**src/rtl/sub_pkg.sv**
```systemverilog
// Shared definitions for the bit-serial subtractor: controller states and
// the default operand width.
package sub_pkg;

    // Controller states of the serial subtractor.
    typedef enum logic [1:0] {
        IDLE  = 2'd0,
        SHIFT = 2'd1,
        DONE  = 2'd2
    } state_e;

    // Default operand/result width.
    localparam int DEFAULT_WIDTH = 4;

endpackage : sub_pkg

```
**src/rtl/full_subtractor.sv**
```systemverilog
// One-bit full subtractor cell: d = a - b - bin, with borrow-out.
module full_subtractor (
    input  logic a,
    input  logic b,
    input  logic bin,
    output logic d,
    output logic bout
);

    // Difference bit is the parity of the three inputs; a borrow leaves the
    // cell when a is 0 and b is 1, or when a equals b and a borrow came in.
    assign d    = a ^ b ^ bin;
    assign bout = (~a & b) | (~(a ^ b) & bin);

endmodule : full_subtractor

```
**src/rtl/serial_subtractor.sv**
```systemverilog
// Bit-serial subtractor: computes x - y - bin one bit per clock, LSB first,
// and presents the difference and borrow-out with a one-cycle done pulse.
// Optional feature: define SERIAL_SUB_OVF_EN to add the two's-complement
// overflow output ovf.
module serial_subtractor
    import sub_pkg::*;
#(
    parameter int WIDTH = DEFAULT_WIDTH
) (
    input  logic             clk,
    input  logic             rst,
    input  logic             start,
    input  logic [WIDTH-1:0] x,
    input  logic [WIDTH-1:0] y,
    input  logic             bin,
    output logic             busy,
    output logic             done,
    output logic [WIDTH-1:0] d,
`ifdef SERIAL_SUB_OVF_EN
    output logic             ovf,
`endif
    output logic             bout
);

    // Bit counter only needs to reach WIDTH-1.
    localparam int CNT_W = (WIDTH > 2) ? $clog2(WIDTH) : 1;
    localparam logic [CNT_W-1:0] CNT_MAX = CNT_W'(WIDTH - 1);
    localparam logic [CNT_W-1:0] CNT_ONE = CNT_W'(1);

    state_e           state_q;
    logic [CNT_W-1:0] cnt_q;
    logic             last_q;    // all WIDTH bits have been processed
    logic [WIDTH-1:0] x_q;       // minuend, shifted right one bit per step
    logic [WIDTH-1:0] y_q;       // subtrahend, shifted right one bit per step
    logic [WIDTH-1:0] acc_q;     // difference assembled MSB-in
    logic             b_q;       // running borrow between bit steps
    logic             busy_q;
    logic             done_q;
    logic [WIDTH-1:0] d_q;
    logic             bout_q;
`ifdef SERIAL_SUB_OVF_EN
    logic             xmsb_q;    // operand sign bits, kept for the overflow rule
    logic             ymsb_q;
    logic             ovf_q;
`endif

    logic bit_diff;
    logic bit_borrow;

    full_subtractor u_cell (
        .a    (x_q[0]),
        .b    (y_q[0]),
        .bin  (b_q),
        .d    (bit_diff),
        .bout (bit_borrow)
    );

    // Controller and datapath: capture on accepted start, one bit per SHIFT
    // edge, then one closing SHIFT edge commits the assembled result to the
    // output registers as the machine enters DONE.
    always_ff @(posedge clk) begin
        // NOTE: every register here uses non-blocking assignment so all state
        // updates see the values from before the edge, regardless of order.
        if (rst) begin
            state_q <= IDLE;
            cnt_q   <= '0;
            last_q  <= 1'b0;
            x_q     <= '0;
            y_q     <= '0;
            acc_q   <= '0;
            b_q     <= 1'b0;
            busy_q  <= 1'b0;
            done_q  <= 1'b0;
            d_q     <= '0;
            bout_q  <= 1'b0;
`ifdef SERIAL_SUB_OVF_EN
            xmsb_q  <= 1'b0;
            ymsb_q  <= 1'b0;
            ovf_q   <= 1'b0;
`endif
        end else begin
            case (state_q)
                IDLE: begin
                    if (start) begin
                        x_q     <= x;
                        y_q     <= y;
                        b_q     <= bin;
                        acc_q   <= '0;
                        cnt_q   <= '0;
                        last_q  <= 1'b0;
                        busy_q  <= 1'b1;
`ifdef SERIAL_SUB_OVF_EN
                        xmsb_q  <= x[WIDTH-1];
                        ymsb_q  <= y[WIDTH-1];
`endif
                        state_q <= SHIFT;
                    end
                end

                SHIFT: begin
                    if (!last_q) begin
                        x_q   <= {1'b0, x_q[WIDTH-1:1]};
                        y_q   <= {1'b0, y_q[WIDTH-1:1]};
                        acc_q <= {bit_diff, acc_q[WIDTH-1:1]};
                        b_q   <= bit_borrow;
                        // Counter saturates at the final bit instead of wrapping.
                        if (cnt_q == CNT_MAX) begin
                            last_q <= 1'b1;
                        end else begin
                            cnt_q <= cnt_q + CNT_ONE;
                        end
                    end else begin
                        d_q     <= acc_q;
                        bout_q  <= b_q;
`ifdef SERIAL_SUB_OVF_EN
                        ovf_q   <= (xmsb_q != ymsb_q) && (acc_q[WIDTH-1] != xmsb_q);
`endif
                        done_q  <= 1'b1;
                        state_q <= DONE;
                    end
                end

                DONE: begin
                    // start is deliberately ignored here; the result stays held.
                    done_q  <= 1'b0;
                    busy_q  <= 1'b0;
                    state_q <= IDLE;
                end

                default: begin
                    done_q  <= 1'b0;
                    busy_q  <= 1'b0;
                    state_q <= IDLE;
                end
            endcase
        end
    end

    assign busy = busy_q;
    assign done = done_q;
    assign d    = d_q;
    assign bout = bout_q;
`ifdef SERIAL_SUB_OVF_EN
    assign ovf  = ovf_q;
`endif

endmodule : serial_subtractor
```
**config.mk**
```make
export PLATFORM = asap7
export DESIGN_NAME = serial_subtractor
export DESIGN_NICKNAME = d
export VERILOG_FILES = /design/src/rtl/sub_pkg.sv /design/src/rtl/full_subtractor.sv /design/src/rtl/serial_subtractor.sv
export SDC_FILE = /design/constraint.sdc
export NUM_CORES = 1
export LEC_CHECK = 0
export BUFFER_PORTS_ARGS = -buffer_cell BUFx4_ASAP7_75t_R
export CAP_MARGIN = 20
export CELL_PAD_IN_SITES_DETAIL_PLACEMENT = 1
export CELL_PAD_IN_SITES_GLOBAL_PLACEMENT = 1
export CORE_MARGIN = 3
export CORE_UTILIZATION = 35
export CORNER = WC
export CTS_CLUSTER_SIZE = 25
export DETAILED_ROUTE_END_ITERATION = 8
export GPL_TIMING_DRIVEN = 0
export PLACE_DENSITY_LB_ADDON = 0.1
export SLEW_MARGIN = 20
export SYNTH_ARGS = -nofsm -noshare
export SYNTH_HDL_FRONTEND = slang
export SYNTH_SLANG_ARGS = --single-unit
export TNS_END_PERCENT = 10
```
**constraint.sdc**
```tcl
# times in ps, capacitances in fF
create_clock -name clk -period 325 [get_ports clk]
set_clock_uncertainty 5 [all_clocks]
set_input_delay 32.5 -clock clk [delete_from_list [all_inputs] [get_ports clk]]
set_output_delay 32.5 -clock clk [all_outputs]
set_load 5 [all_outputs]
```
==> results_dict.tcl, run 1 <==
set metrics [dict create \
    synth-seq-cells 25 \
    dp_cells 187 \
    yosysMostFrequentCell "DFFHQNx1" \
    power_frac_seq_pct 52.5 \
    vias_per_cell 5.63 \
    drt_iter0_drc 9 \
    slew_violations 0 \
    status "finished, final reports clean" \
    ys_types 26 \
    cts_root_buffer "BUFx2" \
    grt_usage_pct 2.37 \
    portBuffers 17 \
    path_max_fanout 5 \
    vias 1104 \
    wl_m2_um 132 \
    clkTransAtPathRegs_ps 71 \
    fin_setup_tns_ps 0 \
    min_period_ps 321 \
    cts_sinks 25 \
    worstPathArrival_ps 374 \
    syn_nets 135 \
    ys_warn_count 1 \
    clk_latency_ps 76 \
    syn_area_per_cell_um2 0.136 \
    cts.path.max_buffers 2 \
    synth_area_um2 16.6 \
    drt-total-wl_um 319 \
    synth_top_area_share_pct 43.8 \
    tightest_slew_ps 96.0 \
    pin_count 19 \
    fill_cells 293 \
    synth_area_leaders "DFFHQNx1, AO221x1, INVx1" \
    synth_flop_cell "DFFHQNx1" \
    rsz0062_at_grt "yes" \
    crit_type "reg2reg" \
    hp-class "in2reg" \
    final_core_util_pct 46.7 \
    synthTopCellsByCount "DFFHQNx1, INVx1, AOI21x1, BUFx2" \
    power_density_nw_per_um2 7640 \
    seq_area_um2 7.29 \
    syn_inst 122 \
    yosys.area.top_type "DFFHQNx1" \
    whs_path_depth 4 \
    finalNonFillerCells 196 \
    rows 24 \
    p_leak_nw 277 \
    grt_pass1_vias 1055 \
    core_um2 44.4 \
    cp.required_ps 379 \
    power_frac_comb_pct 22.1 \
    async_reset_ff_share_pct 0 \
    ant_nets 0 \
    final_nets 162 \
    wl_m3_um 132 \
    startpoint_type "register" \
    dieHeight_um 12.9 \
    wl_m4_um 33 \
    drive_gt1_share_pct 43.2 \
    dpl_cell_area_um2 19.8 \
    place.gp.congestion 0.475 \
    cts_tree "done" \
    htree_num_levels 1 \
    fmax_mhz 3120 \
    final-hold-violation-count 0 \
    final_cell_area_um2 20.7 \
    switching_share_pct 26.8 \
    start_util_pct 37.4 \
    area.growth.synth_to_final_pct 24.6 \
    finalSetupViolCount 0 \
    grt_max_degree 15 \
    grt_pass1_wl_um 505 \
    routedWlPerCell_um 1.63 \
    p_int_mw 0.116 \
    fin_crit_sh_pct 98.6 \
    drt-pass1-iter-count 3 \
    drc 0 \
    end_kind "register" \
    maxCapViolCount 0 \
    cts_buffers 3 \
    maxSlewHeadroom_pct 70.0 \
    die_w_um 12.9 \
    multi_input_area_um2 6.50 \
    overflow 0 \
    power.switching_mw 0.0424 \
    clkPwrFrac_pct 25.4 \
    n_antenna_cell 0 \
    r2r_cells 5 \
    ys_seq_area_share_pct 43.8 \
    dieArea_um2 166 \
    ir_drop_uv 1960 \
    dpl.hpwl_um 248 \
    top_layer_used "M5" \
]
[final timing paths]
check,start,end,slack (ps)
max,state_q[0],y_q[3],4
min,x[0],x_q[0],12
max reg2reg,state_q[0],y_q[3],4
min reg2reg,x_q[1],x_q[1],71
[metrics by stage]
stage	setup slack, ps	power, mW	hold slack [ps]
2_1_floorplan	13.9	0.111	66.6
3_3_place_gp	-6.36	0.118	71.5
3_5_place_dp	-9.10	0.119	72.5
4_1_cts	3.23	0.158	11.6
5_1_grt	-4.18	0.163	8.09
6_report	4.48	0.158	11.8
[routing by layer]
metal | global-route usage, % | up-vias
M7 | 0 | -
M6 | 0 | 0
M5 | 1.26 | 0
M4 | 1.41 | 14
M3 | 3.83 | 34
M2 | 5.22 | 606
M1 | - | 450
[flip-flops by register name, indices dropped and copies added (netlist names)]
| name | cells |
|---|---|
| d | 4 |
| bout | 1 |
| last_q | 1 |
| x_q | 4 |
| done | 1 |
| busy | 1 |
| y_q | 4 |
| b_q | 1 |
| cnt_q | 2 |
| acc_q | 4 |
| state_q | 2 |
[area by class of cell]
type                       instances  share of cell area [%]
buffer                            16                    8.86
tap                               48                    6.75
inverter                          23                    4.99
timing repair buffer              23                    10.8
sequential                        25                    35.2
clock buffer                       4                    2.04
multi-input combinational         57                    31.4
[critical path, stage by stage, from the launching register on]
cell,delay [ps]
DFFHQNx1,109
AND2x2,44
AO21x2,46
NAND2x2,30
AO32x1,41
BUFx2,28
[repair_timing]
action | in CTS | in global routing
hold buffers | 1 | 1
gates resized for setup | 1 | 3
setup buffers | 3 | 1
endpoints found under the setup margin | 15 | 8
endpoints found under the hold margin | 3 | 1
pin swaps | 0 | 6
[cell usage in the layout (no fill, tap or decap), types with 2 or more instances in the layout]
cell type / n
BUFx3: 3
BUFx4: 17
BUFx2: 14
AND3x1: 2
OA21x2: 3
INVx1: 21
BUFx6f: 7
AO32x1: 4
DFFHQNx1: 25
NOR2x1: 5
AO22x2: 2
AOI21x1: 8
AO221x1: 7
AND2x2: 3
OA211x2: 7
NAND2x1: 6
INVx2: 2
[cells by family (layout without fill, tap and decap cells)]
family,Yosys count,in the layout,share of synthesized area (%)
compound gates,34,34,24.9
buf+inv,40,66,17.2
fa+ha+maj,1,1,1.23
simple gates,22,22,12.9
flops,25,25,43.8
[power by group through the flow]
stage / sequential (mW) / combinational (mW) / clock [mW]
CTS: 0.0831 / 0.0348 / 0.0404
finish: 0.0831 / 0.0350 / 0.0402
global route: 0.0836 / 0.0370 / 0.0426
global placement: 0.0861 / 0.0322 / 0
detailed placement: 0.0862 / 0.0325 / 0
floorplan: 0.0857 / 0.0254 / 0
No activity file was read; power rests on OpenSTA's default activity.
==> run 2: changes to the inputs <==
--- a/config.mk
+++ b/config.mk
@@ -5,6 +5,7 @@
 export SDC_FILE = /design/constraint.sdc
 export NUM_CORES = 1
 export LEC_CHECK = 0
+export ABC_AREA = 1
 export BUFFER_PORTS_ARGS = -buffer_cell BUFx4_ASAP7_75t_R
 export CAP_MARGIN = 20
 export CELL_PAD_IN_SITES_DETAIL_PLACEMENT = 1
==> results_dict.tcl, run 2 <==
set metrics [dict create \
    rows 26 \
    cts_buffers 3 \
    synth-seq-cells 25 \
    place.gp.congestion 0.514 \
    die_w_um 13.5 \
    htree_num_levels 1 \
    dieHeight_um 13.5 \
    yosysMostFrequentCell "OAI21x1" \
    cts.path.max_buffers 2 \
    dpl.hpwl_um 294 \
    maxSlewHeadroom_pct 70.5 \
    yosys.area.top_type "DFFHQNx1" \
    synth_top_area_share_pct 37.3 \
    cts_tree "done" \
    async_reset_ff_share_pct 0 \
    min_period_ps 326 \
    vias_per_cell 5.32 \
    final-hold-violation-count 0 \
    clk_latency_ps 75 \
    fill_cells 344 \
    clkTransAtPathRegs_ps 71 \
    dp_slack_ps 1.79 \
    ys_types 22 \
    ant_nets 0 \
    final_nets 197 \
    overflow 0 \
    drc 0 \
    p_leak_nw 288 \
    p_int_mw 0.113 \
    fmax_mhz 3070 \
    total_power_mw 0.164 \
    startpoint_type "register" \
    maxCapViolCount 0 \
    layout_common_cells "OAI21x1, INVx1, DFFHQNx1" \
    whs_path_depth 5 \
    final_cell_area_um2 24.4 \
    worstPathArrival_ps 375 \
    drt-pass1-iter-count 2 \
    syn_area_per_cell_um2 0.132 \
    ir_drop_uv 1610 \
    pin_count 19 \
    setup_ws_ps -0.853 \
    clkPwrFrac_pct 24.3 \
    drt-total-wl_um 384 \
    status "finished with violations" \
    grt_max_degree 15 \
    drive_gt1_share_pct 29.0 \
    vias 1251 \
    synth_area_um2 19.5 \
    cp.required_ps 374 \
    ys_seq_area_share_pct 37.3 \
    violations "setup timing" \
    tightest_slew_ps 94.4 \
    synth_flop_cell "DFFHQNx1" \
    power_frac_seq_pct 49.2 \
    slew_violations 0 \
    final_common_cell "OAI21x1" \
    power.switching_mw 0.0511 \
    dieArea_um2 181 \
    portBuffers 17 \
    switching_share_pct 31.1 \
    finalSetupViolCount 2 \
    timing.hold.ws_ps 8.12 \
    grt_pass1_vias 1272 \
    r2r_cells 6 \
    synth_area_leaders "DFFHQNx1, OAI21x1, NOR2x1" \
    synthTopCellsByCount "OAI21x1, INVx1, DFFHQNx1" \
    cts_root_buffer "BUFx2" \
    area.growth.synth_to_final_pct 25.0 \
    fin_setup_tns_ps -1.30 \
    hp-class "in2reg" \
    drt_iter0_drc 21 \
    routedWlPerCell_um 1.63 \
    syn_nets 161 \
    core_um2 51.9 \
    power_density_nw_per_um2 6730 \
    ys_warn_count 1 \
    rsz0062_at_grt "yes" \
    end_kind "register" \
    fin_crit_sh_pct 100 \
    cts_sinks 25 \
    power_frac_comb_pct 26.5 \
    dpl_cell_area_um2 22.8 \
    grt_usage_pct 2.64 \
    crit_type "reg2reg" \
    path_max_fanout 8 \
    syn_inst 148 \
    start_util_pct 37.6 \
    grt_pass1_wl_um 615 \
    n_antenna_cell 0 \
]
[run 2: changes by cell type in the layout (fill, tap and decap cells not counted), moves of 4 or more]
cell      previous run  this run
OA211x2              7         0
OAI21x1              1        28
AO32x1               4         0
NOR2x1               5        21
AO221x1              7         0
INVx1               21        25
AOI211x1             0         5
[run 2: cell families after synthesis]
logic type	Yosys count	synth area share, %
DFF	25	37.3
buffers and inverters	35	11.1
AOI/OAI and AO/OA	46	28.5
and+or+nand+nor	41	22.0
adders and majority gates	1	1.05
[run 2: worst max-delay path: stages (launching register included)]
cell      delay (ps)
DFFHQNx1          95
BUFx12            48
BUFx6f            31
NAND3x2           30
NAND2x2           39
BUFx3             40
NOR2x1            14
[run 2: layout make-up]
class                   count  area (um2)  area share, %
plain buffers               6       0.758           3.11
clock buffers               4       0.423           1.73
inverters                  29        1.43           5.85
multi-input cells          88        10.1           41.2
flip-flops and latches     25        7.29           29.9
well taps                  52        1.52           6.21
repair buffers             31        2.93           12.0
[run 2: metal layers]
metal	track usage (%)	routed length (um)	vias up
M4	1.03	24	14
M7	0	0	-
M6	0	0	0
M5	1.20	24	0
M3	4.81	168	31
M2	5.84	166	675
M1	-	-	531
[run 2: worst paths after layout]
check | startpoint | slack (ps) | to
setup / recovery | state_q[1] | -0.9 | state_q[0]
hold / removal | x[1] | 8 | x_q[1]
setup reg to reg | state_q[1] | -0.9 | state_q[0]
hold reg to reg | cnt_q[1] | 71 | cnt_q[1]
[run 2: power by group through the flow]
stage          logic (mW)  clock network [mW]  registers [mW]
2_1_floorplan      0.0322                   0          0.0839
3_3_place_gp       0.0398                   0          0.0842
6_report           0.0435              0.0400          0.0808
3_5_place_dp       0.0403                   0          0.0842
5_1_grt            0.0460              0.0426          0.0812
4_1_cts            0.0420              0.0412          0.0809
[run 2: metrics by stage]
stage	cells	util, %
final	235	47.0
after global routing	235	47.0
after CTS	230	46.1
after detailed placement	217	43.9
after global placement	217	43.9
after floorplan	148	-
[run 2: repair_timing]
item / in CTS / in global routing
setup endpoints to repair: 8 / 21
cloned: 0 / 0
setup buffers: 5 / 5
gates resized for setup: 3 / 2
hold endpoints to repair: 6 / 0
pin swaps: 2 / 7
hold buffers: 4 / 0
==> run 3: changes to the inputs <==
--- a/config.mk
+++ b/config.mk
@@ -11,11 +11,10 @@
 export CELL_PAD_IN_SITES_DETAIL_PLACEMENT = 1
 export CELL_PAD_IN_SITES_GLOBAL_PLACEMENT = 1
 export CORE_MARGIN = 3
-export CORE_UTILIZATION = 35
+export CORE_UTILIZATION = 49
 export CORNER = WC
 export CTS_CLUSTER_SIZE = 25
 export DETAILED_ROUTE_END_ITERATION = 8
-export GPL_TIMING_DRIVEN = 0
 export PLACE_DENSITY_LB_ADDON = 0.1
 export SLEW_MARGIN = 20
 export SYNTH_ARGS = -nofsm -noshare
==> constraint.sdc (replaced) <==
# times in ps, capacitances in fF
create_clock -name clk -period 385 [get_ports clk]
set_clock_uncertainty 5 [all_clocks]
set_input_delay 38.5 -clock clk [delete_from_list [all_inputs] [get_ports clk]]
set_output_delay 38.5 -clock clk [all_outputs]
set_load 5 [all_outputs]
==> results_dict.tcl, run 3 (synthesis results as in run 2) <==
set metrics [dict create \
    final_nets 186 \
    drt-pass1-iter-count 2 \
    grt_max_degree 16 \
    dpl_cell_area_um2 22.2 \
    setup_ws_ps 31.7 \
    tightest_slew_ps 92.2 \
    place.gp.congestion 0.482 \
    status "finished, final reports clean" \
    n_antenna_cell 0 \
    hp-class "in2reg" \
    final_core_util_pct 61.2 \
    timing.hold.ws_ps 12.7 \
    routedWlPerCell_um 1.65 \
    end_kind "register" \
    fmax_mhz 2830 \
    rows 22 \
    fin_crit_sh_pct 91.8 \
    cts_sinks 25 \
    clkTransAtPathRegs_ps 68 \
    finalNonFillerCells 216 \
    rr_startpoint "state_q[0]" \
    cts_root_buffer "BUFx2" \
    hold_path.startpoint "y[2]" \
    vias 1221 \
    start_util_pct 52.5 \
    r2r_cells 6 \
    startpoint_type "register" \
    path_max_fanout 9 \
    final_common_cell "OAI21x1" \
    die_w_um 12.3 \
    r2r-end "y_q[3]" \
    slew_violations 0 \
    dpl.hpwl_um 293 \
    power_density_nw_per_um2 5650 \
    dieArea_um2 152 \
    drt_iter0_drc 29 \
    cts.path.max_buffers 2 \
    vias_per_cell 5.65 \
    rsz0062_at_grt "no" \
    cts_tree "done" \
    dieHeight_um 12.3 \
    maxCapViolCount 0 \
    layout_common_cells "OAI21x1, INVx1, DFFHQNx1" \
    clk_latency_ps 76 \
    cp.required_ps 438 \
    grt_pass1_vias 1225 \
    drc 0 \
    ant_nets 0 \
    portBuffers 18 \
    overflow 0 \
    crit_path_start "state_q[0]" \
    drive_gt1_share_pct 23.8 \
    min_period_ps 353 \
    drt-total-wl_um 356 \
    maxSlewHeadroom_pct 71.2 \
    regToRegSetupSlack_ps 32 \
    min_to "y_q[2]" \
    dp_slack_ps 49.4 \
    fill_cells 285 \
    cts_buffers 3 \
    grt_pass1_wl_um 583 \
    area.growth.synth_to_final_pct 16.6 \
    final_cell_area_um2 22.8 \
    htree_num_levels 1 \
    dp_cells 209 \
    core_um2 37.2 \
    p_leak_nw 256 \
    grt_usage_pct 3.02 \
    pin_count 19 \
    final-hold-violation-count 0 \
    fin_setup_tns_ps 0 \
    worstPathArrival_ps 407 \
    crit_type "reg2reg" \
    total_power_mw 0.129 \
    ir_drop_uv 2010 \
    whs_path_depth 5 \
    finalSetupViolCount 0 \
]
[run 3: changes by cell type in the layout (fill, tap and decap cells not counted)]
cell / previous run / this run
BUFx2: 15 / 10
INVx8: 1 / 0
BUFx10: 1 / 0
BUFx4: 17 / 18
BUFx12: 1 / 0
BUFx6f: 4 / 0
INVx1: 25 / 26
INVx6: 0 / 1
INVx2: 2 / 1
BUFx3: 3 / 2
[run 3: worst max-delay path, cell delays in order, from the launching register on]
cell	delay, ps
DFFHQNx1	117
INVx2	45
NAND2x2	46
NOR2x2	48
OAI21x1	25
AOI21x1	19
BUFx2	30
[run 3: repair_timing]
item,in CTS,in global routing
hold endpoints to repair,12,0
setup endpoints to repair,0,0
resized for setup,0,0
hold buffers,3,0
setup buffers,0,0
[run 3: where the power goes]
group,total [mW],internal (mW),switching (mW)
registers,0.0685,0.0659,0.00247
logic,0.0335,0.0122,0.0211
clock network,0.0266,0.00828,0.0183
[run 3: how the worst max path moves through the flow]
stage | endpoint
floorplan | last_q
global placement | last_q
detailed placement | last_q
CTS | y_q[3]
global route | y_q[3]
finish | y_q[3]
[run 3: area by class of cell]
cell class	instances	area (um2)	area share (%)
Multi-Input combinational cell	88	10.1	44.2
Sequential cell	25	7.29	32.0
Clock buffer	4	0.292	1.28
Inverter	29	1.39	6.09
Tap cell	44	1.28	5.64
Timing Repair Buffer	26	2.45	10.8
[run 3: routing by layer]
metal	share of wire, %	global-route usage (%)	vias to the layer above	wire (um)
M7	0	0	-	0
M6	0	0	0	0
M5	5.9	1.50	0	21
M4	7.9	1.55	15	28
M3	47	5.77	27	169
M2	38	5.97	670	136
M1	-	-	509	-
